===== config.mk =====
export PLATFORM = ihp-sg13g2
export DESIGN_NAME = fetch_32
export DESIGN_NICKNAME = d
export VERILOG_FILES = /design/src/rtl/fetch_32.sv
export SDC_FILE = /design/constraint.sdc
export NUM_CORES = 1
export LEC_CHECK = 0
export BUFFER_PORTS_ARGS = -buffer_cell sg13g2_buf_2
export CAP_MARGIN = 20
export CORE_MARGIN = 25
export CORE_UTILIZATION = 40
export DETAILED_ROUTE_END_ITERATION = 8
export SYNTH_ARGS = -nofsm -noshare
export SYNTH_HDL_FRONTEND = slang
export SYNTH_SLANG_ARGS = --single-unit

===== constraint.sdc =====
create_clock -name clk_in -period 1.6 [get_ports clk_in]
set_input_delay 0.08 -clock clk_in [delete_from_list [all_inputs] [get_ports clk_in]]
set_output_delay 0.08 -clock clk_in [all_outputs]
set_load 0.01 [all_outputs]

===== src/rtl/fetch_32.sv =====
// Fetch stage: PC, one-at-a-time imem req/ack, instruction buffer toward decode; word visible 1 cycle after ack.
// Backpressure: stall_in only blocks pops; issue stops when buffered + outstanding words would exceed BUF_DEPTH.

module fetch_fifo #(
   parameter int W     = 64,
   parameter int DEPTH = 2
) (
   input  logic                     clk,
   input  logic                     rst,
   input  logic                     flush,
   input  logic                     wr_vld,
   input  logic [W-1:0]             wr_dat,
   output logic                     rd_vld,
   input  logic                     rd_rdy,
   output logic [W-1:0]             rd_dat,
   output logic [$clog2(DEPTH):0]   cnt
);
   localparam int AW = $clog2(DEPTH);
   localparam int CW = AW + 1;

   logic [W-1:0]  mem [DEPTH];
   logic [AW-1:0] wr_ptr;
   logic [AW-1:0] rd_ptr;
   logic          do_wr;
   logic          do_rd;

   assign rd_vld = (cnt != '0);
   assign rd_dat = mem[rd_ptr];
   assign do_wr  = wr_vld && (cnt < CW'(DEPTH));
   assign do_rd  = rd_vld && rd_rdy;

   always_ff @(posedge clk) begin
      if (rst) begin
         wr_ptr <= '0;
         rd_ptr <= '0;
         cnt    <= '0;
         for (int i = 0; i < DEPTH; i++) begin
            mem[i] <= '0;
         end
      end else if (flush) begin
         // flush wins over any same-cycle write or read
         wr_ptr <= '0;
         rd_ptr <= '0;
         cnt    <= '0;
      end else begin
         if (do_wr) begin
            mem[wr_ptr] <= wr_dat;
            wr_ptr      <= wr_ptr + AW'(1);
         end
         if (do_rd) begin
            rd_ptr <= rd_ptr + AW'(1);
         end
         case ({do_wr, do_rd})
            2'b10:   cnt <= cnt + CW'(1);
            2'b01:   cnt <= cnt - CW'(1);
            default: cnt <= cnt;
         endcase
      end
   end
endmodule

module fetch_32 #(
   parameter logic [31:0] PC_RESET  = 32'h0000_0000,
   parameter int          BUF_DEPTH = 2
) (
   input  logic        clk_in,
   input  logic        reset_in,
   output logic        imem_req_out,
   output logic [31:0] imem_addr_out,
   input  logic        imem_ack_in,
   input  logic [31:0] imem_data_in,
   input  logic        redirect_in,
   input  logic [31:0] redirect_pc_in,
   input  logic        stall_in,
   output logic [31:0] inst_out,
   output logic [31:0] pc_out,
   output logic        inst_valid_out,
   output logic        misalign_flg_out
);
   localparam int CW = $clog2(BUF_DEPTH) + 1;

   typedef struct packed {
      logic [31:0] pc;
      logic [31:0] inst;
   } ibuf_ent_t;

   typedef enum logic [1:0] {
      FETCH   = 2'd0,
      WAIT    = 2'd1,
      DISCARD = 2'd2,
      HALT    = 2'd3
   } state_t;

   state_t        state;
   logic [31:0]   pc;
   logic          halt_pend;
   logic [CW-1:0] buf_cnt;
   ibuf_ent_t     push_dat;
   ibuf_ent_t     head_dat;
   logic          push_vld;
   logic          pop_rdy;
   logic          misaligned;
   logic          can_issue;
   logic          ack_pend;

   assign misaligned    = (redirect_pc_in[1:0] != 2'b00);
   assign can_issue     = (buf_cnt < CW'(BUF_DEPTH));
   assign push_vld      = (state == WAIT) && imem_ack_in && !redirect_in;
   assign push_dat.pc   = pc;
   assign push_dat.inst = imem_data_in;
   assign pop_rdy       = !stall_in;
   assign inst_out      = head_dat.inst;
   assign pc_out        = head_dat.pc;

   // A memory request is still in flight after this cycle and its ack must be swallowed.
   assign ack_pend = ((state == WAIT) || (state == DISCARD) || ((state == HALT) && halt_pend))
                     && !imem_ack_in;

   fetch_fifo #(
      .W     ($bits(ibuf_ent_t)),
      .DEPTH (BUF_DEPTH)
   ) u_ibuf (
      .clk    (clk_in),
      .rst    (reset_in),
      .flush  (redirect_in),
      .wr_vld (push_vld),
      .wr_dat (push_dat),
      .rd_vld (inst_valid_out),
      .rd_rdy (pop_rdy),
      .rd_dat (head_dat),
      .cnt    (buf_cnt)
   );

   always_ff @(posedge clk_in) begin
      if (reset_in) begin
         state            <= FETCH;
         pc               <= PC_RESET;
         halt_pend        <= 1'b0;
         imem_req_out     <= 1'b0;
         imem_addr_out    <= '0;
         misalign_flg_out <= 1'b0;
      end else if (redirect_in) begin
         pc           <= redirect_pc_in;
         imem_req_out <= 1'b0;
         if (misaligned) begin
            state            <= HALT;
            misalign_flg_out <= 1'b1;
            halt_pend        <= ack_pend;
         end else begin
            state            <= ack_pend ? DISCARD : FETCH;
            misalign_flg_out <= 1'b0;
            halt_pend        <= 1'b0;
         end
      end else begin
         case (state)
            FETCH: begin
               if (can_issue) begin
                  imem_req_out  <= 1'b1;
                  imem_addr_out <= pc;
                  state         <= WAIT;
               end
            end
            WAIT: begin
               if (imem_ack_in) begin
                  imem_req_out <= 1'b0;
                  pc           <= pc + 32'd4;
                  state        <= FETCH;
               end
            end
            DISCARD: begin
               if (imem_ack_in) begin
                  state <= FETCH;
               end
            end
            HALT: begin
               if (imem_ack_in) begin
                  halt_pend <= 1'b0;
               end
            end
            default: state <= FETCH;
         endcase
      end
   end
endmodule


==> impl_metrics.yaml, run 1 <==
grt:
  grt_pass1_wl_mm: 60.9
  grt_antenna_before_repair: 0
  grt_pass1_vias: 8749
  grt_max_degree: 9
  track_usage_pct: 7.52
  grt_overflow: 0
logic_synthesis:
  synth_top_area_cell: "dfrbpq_1"
  synth_cell_types: 32
  netlist.area_leader.share_pct: 54.4
  ys_ff_latch: 202
  synth_area_leaders: "dfrbpq_1 54%, nand2_1 14%, mux2_1 6.7%"
  netlist_area_sq_mm: 0.0182
  synth_warnings: 1
  syn_area_per_cell_sq_um: 16.9
  syn_inst: 1075
  ys_seq_area_share_pct: 54.4
sta:
  drv_fanout: 0
  hold_viol_final: 0
  fin_setup_tns_ns: 0
  tightest_slew_ns: 0.280
  fin_crit_sh_pct: 89.7
  max_slew_margin_pct: 88.8
  slew_viol_final: 0
  fin_hold_ws_ns: 0.0141
  fmaxAchievable_mhz: 697
  finClkSkew_ns: 0.00851
  rsz0062_at_grt: "false"
  finalSetupViolations: 0
  fin_crit_ns: 1.44
setup_path:
  start_kind: "flip-flop"
  cp_slowest_cell: "or3_1"
  max_stage_delay_ns: 0.30
  critical_path_class: "flip-flop to flip-flop"
  reg2reg_from: "state[1]$_SDFFE_PP0P_"
  critPathLaunch: "state[1]$_SDFFE_PP0P_"
  r2r_cells: 7
  regToRegEndpoint: "pc[27]$_SDFFE_PP0P_"
  cp_max_fo: 8
  endpoint_kind: "flip-flop"
  cp.required_ns: 1.78
  crit_chain: "nand3b_1, buf_1, or3_1, buf_4, nor4_2, xnor2_1, a21oi_1"
  reg2reg_setup_slack_ns: 0.16
  arrival_ns: 1.61
clock_tree:
  clk_pin_slew_ns: 0.03
  clock_latency_ns: 0.30
  ctsRootBufferMaster: "buf_8"
  cts_buffers: 31
  h-tree-depth: 2
  clkSinkCount: 202
  cts_tree: "done"
  cts_buffer_depth: 3
floorplan:
  core_area_sq_mm: 0.0450
  initial_utilization_pct: 40.4
  dieWidth_microns: 263
  taps: 0
  io_pins: 168
  die-area_sq_mm: 0.0693
  chipHeight_microns: 263
  rows: 56
power:
  p_total_mw: 12.1
  p_per_area_mw_per_mm2: 509
  p_leak_nw: 1470
  ir_drop_v: 0.0104
cells_and_area:
  most-common-layout-cells: "351 x nand2_1, 202 x dfrbpq_1, 202 x tiehi, 179 x buf_2, 131 x a21oi_1"
  seq_area_sq_mm: 0.00990
  layout_commonest_cell: "nand2_1"
  area_delta_synth_final_pct: 30.2
  fin_cells: 1564
  n_fill_cell: 2526
  multi_input_area_sq_mm: 0.00717
  fin_nets: 1632
  antennaDiodeCount: 0
  drive_gt1_share_pct: 15.7
route:
  metal2_length_mm: 20.8
  viasPerCell: 5.27
  routed_wl_mm: 40.0
  drt-initial-drc-count: 335
  wl_per_cell_microns: 25.6
  via_count: 8245
  wl_metal3_mm: 18.7
  ant_nets: 0
  dr_wl_metal4_microns: 455
  firstDrtPassIters: 4
  drc: 0
placed_design:
  placed_cells: 1469
  dp_hpwl_mm: 31.5
  globalplace.congestion: 0.543
  port_buffers: 167
worst_hold_path:
  whs_path_depth: 3
  hold_start: "redirect_pc_in[15]"
  hold_end: "pc[15]$_SDFFE_PP0P_"
  hold_path_class: "primary input to flip-flop"
run_status:
  status: "finished clean"
run:
  maxCapViolations: 0
[worst max path at each step]
| stage | end | slack, ns | cells after the start |
|---|---|---|---|
| 5_1_grt | pc[29]$_SDFFE_PP0P_ | 0.03 | 7 |
| 2_1_floorplan | pc[31]$_SDFFE_PP0P_ | 0.47 | 8 |
| 6_report | pc[27]$_SDFFE_PP0P_ | 0.16 | 7 |
| 4_1_cts | inst_out[16] | 0.11 | 4 |
| 3_3_place_gp | u_ibuf.mem[1][35]$_SDFFCE_PN0P_ | 0.20 | 8 |
| 3_5_place_dp | u_ibuf.mem[0][63]$_SDFFCE_PN0P_ | 0.15 | 7 |
[logic make-up after synthesis]
logic type,share of synthesized area (%)
buf+inv,6.22
compound gates,11.0
mux,6.68
simple gates,19.3
xor+xnor,2.31
other cells,0.0399
flops,54.4
[report_power, final]
part           total, mW  switching, mW  internal [mW]
clock               4.35           1.50           2.85
sequential          7.06         0.0755           6.99
combinational      0.643          0.356          0.287
[stage by stage]
| step | setup WS, ns | utilization, % | cell area, sq um |
|---|---|---|---|
| after floorplan | 0.467 | - | 19600 |
| after global placement | 0.199 | 47.2 | 21200 |
| after detailed placement | 0.146 | 47.2 | 21200 |
| after CTS | 0.113 | 52.6 | 23700 |
| after global routing | 0.0325 | 52.6 | 23700 |
| final | 0.164 | 52.6 | 23700 |
[state kept, by name, summed over array words and instances (netlist names), named ones only]
register and count:
halt_pend 1, imem_addr_out 32, imem_req_out 1, misalign_flg_out 1
pc 32, state 2, u_ibuf.cnt 2, u_ibuf.mem 128
u_ibuf.rd_ptr 1, u_ibuf.wr_ptr 1
[metal layers]
metal	GRT usage, %	vias to the layer above	share of wire, %
Metal5	0	-	0.035
Metal4	0	2	1.1
Metal3	12.7	104	47
Metal2	17.9	3659	52
Metal1	-	4480	-
[critical path: cells and delay by family (launching register included)]
family / cells / cell delay [ns]
flip-flops: 1 / 0.22
XOR/XNOR: 1 / 0.12
AO/OA/AOI/OAI: 1 / 0.08
buffers and inverters: 2 / 0.32
AND/OR/NAND/NOR: 3 / 0.57
[Yosys cell counts (all sizes together)]
master,instances
nand2,352
dfrbpq,202
a21oi,131
buf,105
o21ai,90
mux2,67
nor2,20
xnor2,19
nor3,12
nor4,12
inv,11
nand3,10
xor2,10
and2,9
nand4,7
nor2b,5
and4,4
or2,3
nand2b,2
and3,1
nand3b,1
or3,1
tiehi,1
[cell type report]
type,count,area share [%]
clock buffers,34,6.05
inverters,11,0.284
multi-input cells,756,30.3
flip-flops and latches,202,41.8
tie cells,202,6.19
repair buffers,359,15.4
[what timing repair did]
item                                    in CTS  in global routing
hold buffers                                61                  0
gates resized for setup                      0                  1
endpoints found under the hold margin       91                  0
endpoints found under the setup margin       0                  4
setup buffers                                0                  0
No activity file was read; power rests on OpenSTA's default activity.
==> run 2, diff against run 1 <==
ABC_AREA = 1   (was not set)
==> impl_metrics.yaml, run 2 <==
setup_path:
  cp_max_fo: 5
  critical_path_class: "flip-flop to flip-flop"
  regToRegEndpoint: "pc[29]$_SDFFE_PP0P_"
  reg2reg_from: "pc[4]$_SDFFE_PP0P_"
  r2r_cells: 16
  start_kind: "flip-flop"
  endpoint_kind: "flip-flop"
  reg2reg_setup_slack_ns: -0.57
  arrival_ns: 2.34
  cp.required_ns: 1.77
cells_and_area:
  antennaDiodeCount: 0
  seq_area_sq_mm: 0.00990
  area_delta_synth_final_pct: 34.7
  fin_area_sq_mm: 0.0226
  fin_nets: 1669
  largestRegisters: "u_ibuf.mem (128), imem_addr_out (32), pc (32)"
  multi_input_area_sq_mm: 0.00558
  layout_commonest_cell: "o21ai_1"
  final_util_pct: 55.2
  most-common-layout-cells: "234 x o21ai_1, 231 x nand2_1, 202 x tiehi, 200 x dfrbpq_1, 191 x buf_2"
  n_fill_cell: 2289
  largest_register: "u_ibuf.mem"
  drive_gt1_share_pct: 16.0
  largest_register_ffs: 128
  fin_cells: 1601
grt:
  grt_max_degree: 9
  grt_pass1_vias: 8838
  grt_overflow: 0
  grt_pass1_wl_mm: 59.3
  grt_antenna_before_repair: 0
  track_usage_pct: 7.77
logic_synthesis:
  synth_mux_area_share_pct: 0
  synth_warnings: 1
  syn_inst: 1072
  synth_compound_area_share_pct: 18.5
  synth_flop_cell: "dfrbpq_1"
  yosys.area_share.simple_pct: 14.4
  synth_area_leaders: "dfrbpq_1 59%, o21ai_1 13%, nand2_1 10%"
  synth_xor_area_share_pct: 0
  ys_top_cells_by_count: "237 x nand2_1, 234 x o21ai_1, 202 x dfrbpq_1, 154 x inv_1, 68 x a21oi_1"
  synth_cell_types: 21
  ys_ff_latch: 202
  synthMostInstantiatedCell: "nand2_1"
  netlist_area_sq_mm: 0.0168
  synth_top_area_cell: "dfrbpq_1"
  ys_seq_area_share_pct: 58.9
  synth_comb_area_leader: "compound AO/OA/AOI/OAI gates"
  syn_area_per_cell_sq_um: 15.7
  netlist.area_leader.share_pct: 58.9
clock_tree:
  clk_pin_slew_ns: 0.03
  clock_latency_ns: 0.30
  cts_tree: "done"
  cts_buffer_depth: 3
  cts_buffers: 31
  clkSinkCount: 202
  ctsRootBufferMaster: "buf_8"
  h-tree-depth: 2
route:
  wl_metal3_mm: 18.2
  dr_wl_metal4_microns: 668
  via_count: 8334
  drt-initial-drc-count: 422
  drc: 0
  viasPerCell: 5.21
  wl_per_cell_microns: 24.3
  ant_nets: 0
  firstDrtPassIters: 4
  metal2_length_mm: 20.0
  routed_wl_mm: 38.9
placed_design:
  pre_cts_slack_ns: -0.592
  placed_cells: 1521
  port_buffers: 167
  globalplace.congestion: 0.545
  placed_cell_area_sq_mm: 0.0204
  dp_hpwl_mm: 29.9
sta:
  fin_setup_tns_ns: -4.71
  worst_slack_ns: -0.574
  slew_viol_final: 0
  rsz0062_at_grt: "true"
  fin_crit_ns: 2.17
  finalSetupViolations: 12
  fin_crit_sh_pct: 136
  fmaxAchievable_mhz: 460
  drv_fanout: 0
  finClkSkew_ns: 0.00942
  tightest_slew_ns: 0.224
  hold_viol_final: 0
  max_slew_margin_pct: 91.1
floorplan:
  rows: 53
  io_pins: 168
  dieWidth_microns: 255
  core_area_sq_mm: 0.0410
  chipHeight_microns: 255
  taps: 0
  initial_utilization_pct: 41.0
  die-area_sq_mm: 0.0650
power:
  p_per_area_mw_per_mm2: 539
  ir_drop_v: 0.00781
  p_leak_nw: 1270
run_status:
  violations: "setup timing"
  status: "finished with violations"
run:
  maxCapViolations: 0
worst_hold_path:
  whs_path_depth: 3
  hold_path_class: "primary input to flip-flop"
  hold_end: "pc[10]$_SDFFE_PP0P_"
  hold_start: "redirect_pc_in[10]"
run 2: area by class of cell:
class / instances / area share, %
flip-flops and latches: 202 / 43.7
multi-input cells: 648 / 24.6
repair buffers: 360 / 15.0
tie cells: 202 / 6.48
clock buffers: 34 / 6.33
inverters: 155 / 3.75
run 2: how the worst max path moves through the flow:
stage / from / endpoint / slack [ns]
after floorplan: pc[3]$_SDFFE_PP0P_ / pc[31]$_SDFFE_PP0P_ / -0.72
after global placement: pc[4]$_SDFFE_PP0P_ / pc[28]$_SDFFE_PP0P_ / -0.50
after detailed placement: pc[4]$_SDFFE_PP0P_ / pc[29]$_SDFFE_PP0P_ / -0.59
after CTS: pc[4]$_SDFFE_PP0P_ / pc[29]$_SDFFE_PP0P_ / -0.57
after global routing: pc[4]$_SDFFE_PP0P_ / pc[27]$_SDFFE_PP0P_ / -0.83
final: pc[4]$_SDFFE_PP0P_ / pc[29]$_SDFFE_PP0P_ / -0.57
run 2: worst max-delay path, cell delays in order, from the launching register on:
cell	delay, ns
dfrbpq_1	0.18
nand3_1	0.13
nor3_2	0.10
nand4_1	0.17
nor3_2	0.12
nand4_1	0.11
buf_2	0.11
nor3_2	0.10
nand4_1	0.16
nor3_2	0.13
nand4_1	0.19
nor3_2	0.18
buf_2	0.14
nand2_2	0.05
nand2_1	0.04
nand3_1	0.07
a21oi_1	0.08
run 2: logic make-up (layout without fill, tap and decap cells):
kind of cell,Yosys count,in the layout
AOI/OAI and AO/OA,334,334
buffers and inverters,221,549
DFF,202,202
other,1,202
and+or+nand+nor,314,314
run 2: stage by stage:
stage                     hold WS, ns  power [mW]
after floorplan                 0.179        7.52
after detailed placement        0.256        7.85
after global placement          0.254        7.84
after global routing          0.00685        12.5
after CTS                     0.00349        12.3
final                          0.0256        12.2
run 2: report_power, final:
part           total [mW]  switching [mW]  internal (mW)
Clock                4.32            1.48           2.85
Combinational       0.744           0.453          0.290
Sequential           7.12          0.0624           7.06
Total                12.2            1.99           10.2
run 2: per-layer routing:
metal   share of wire (%)  GRT usage [%]  vias to the layer above
Metal1                  -              -                     4522
Metal2                 51           18.4                     3668
Metal3                 47           13.1                      136
Metal4                1.7         0.0666                        8
Metal5               0.11              0                        -
run 2: what timing repair did:
item                                   4_1_cts  5_1_grt
setup buffers                                4        6
pin swaps                                    3        5
setup endpoints to repair                   13       67
hold buffers                                39        0
gates resized for setup                      4       24
endpoints found under the hold margin       71        0
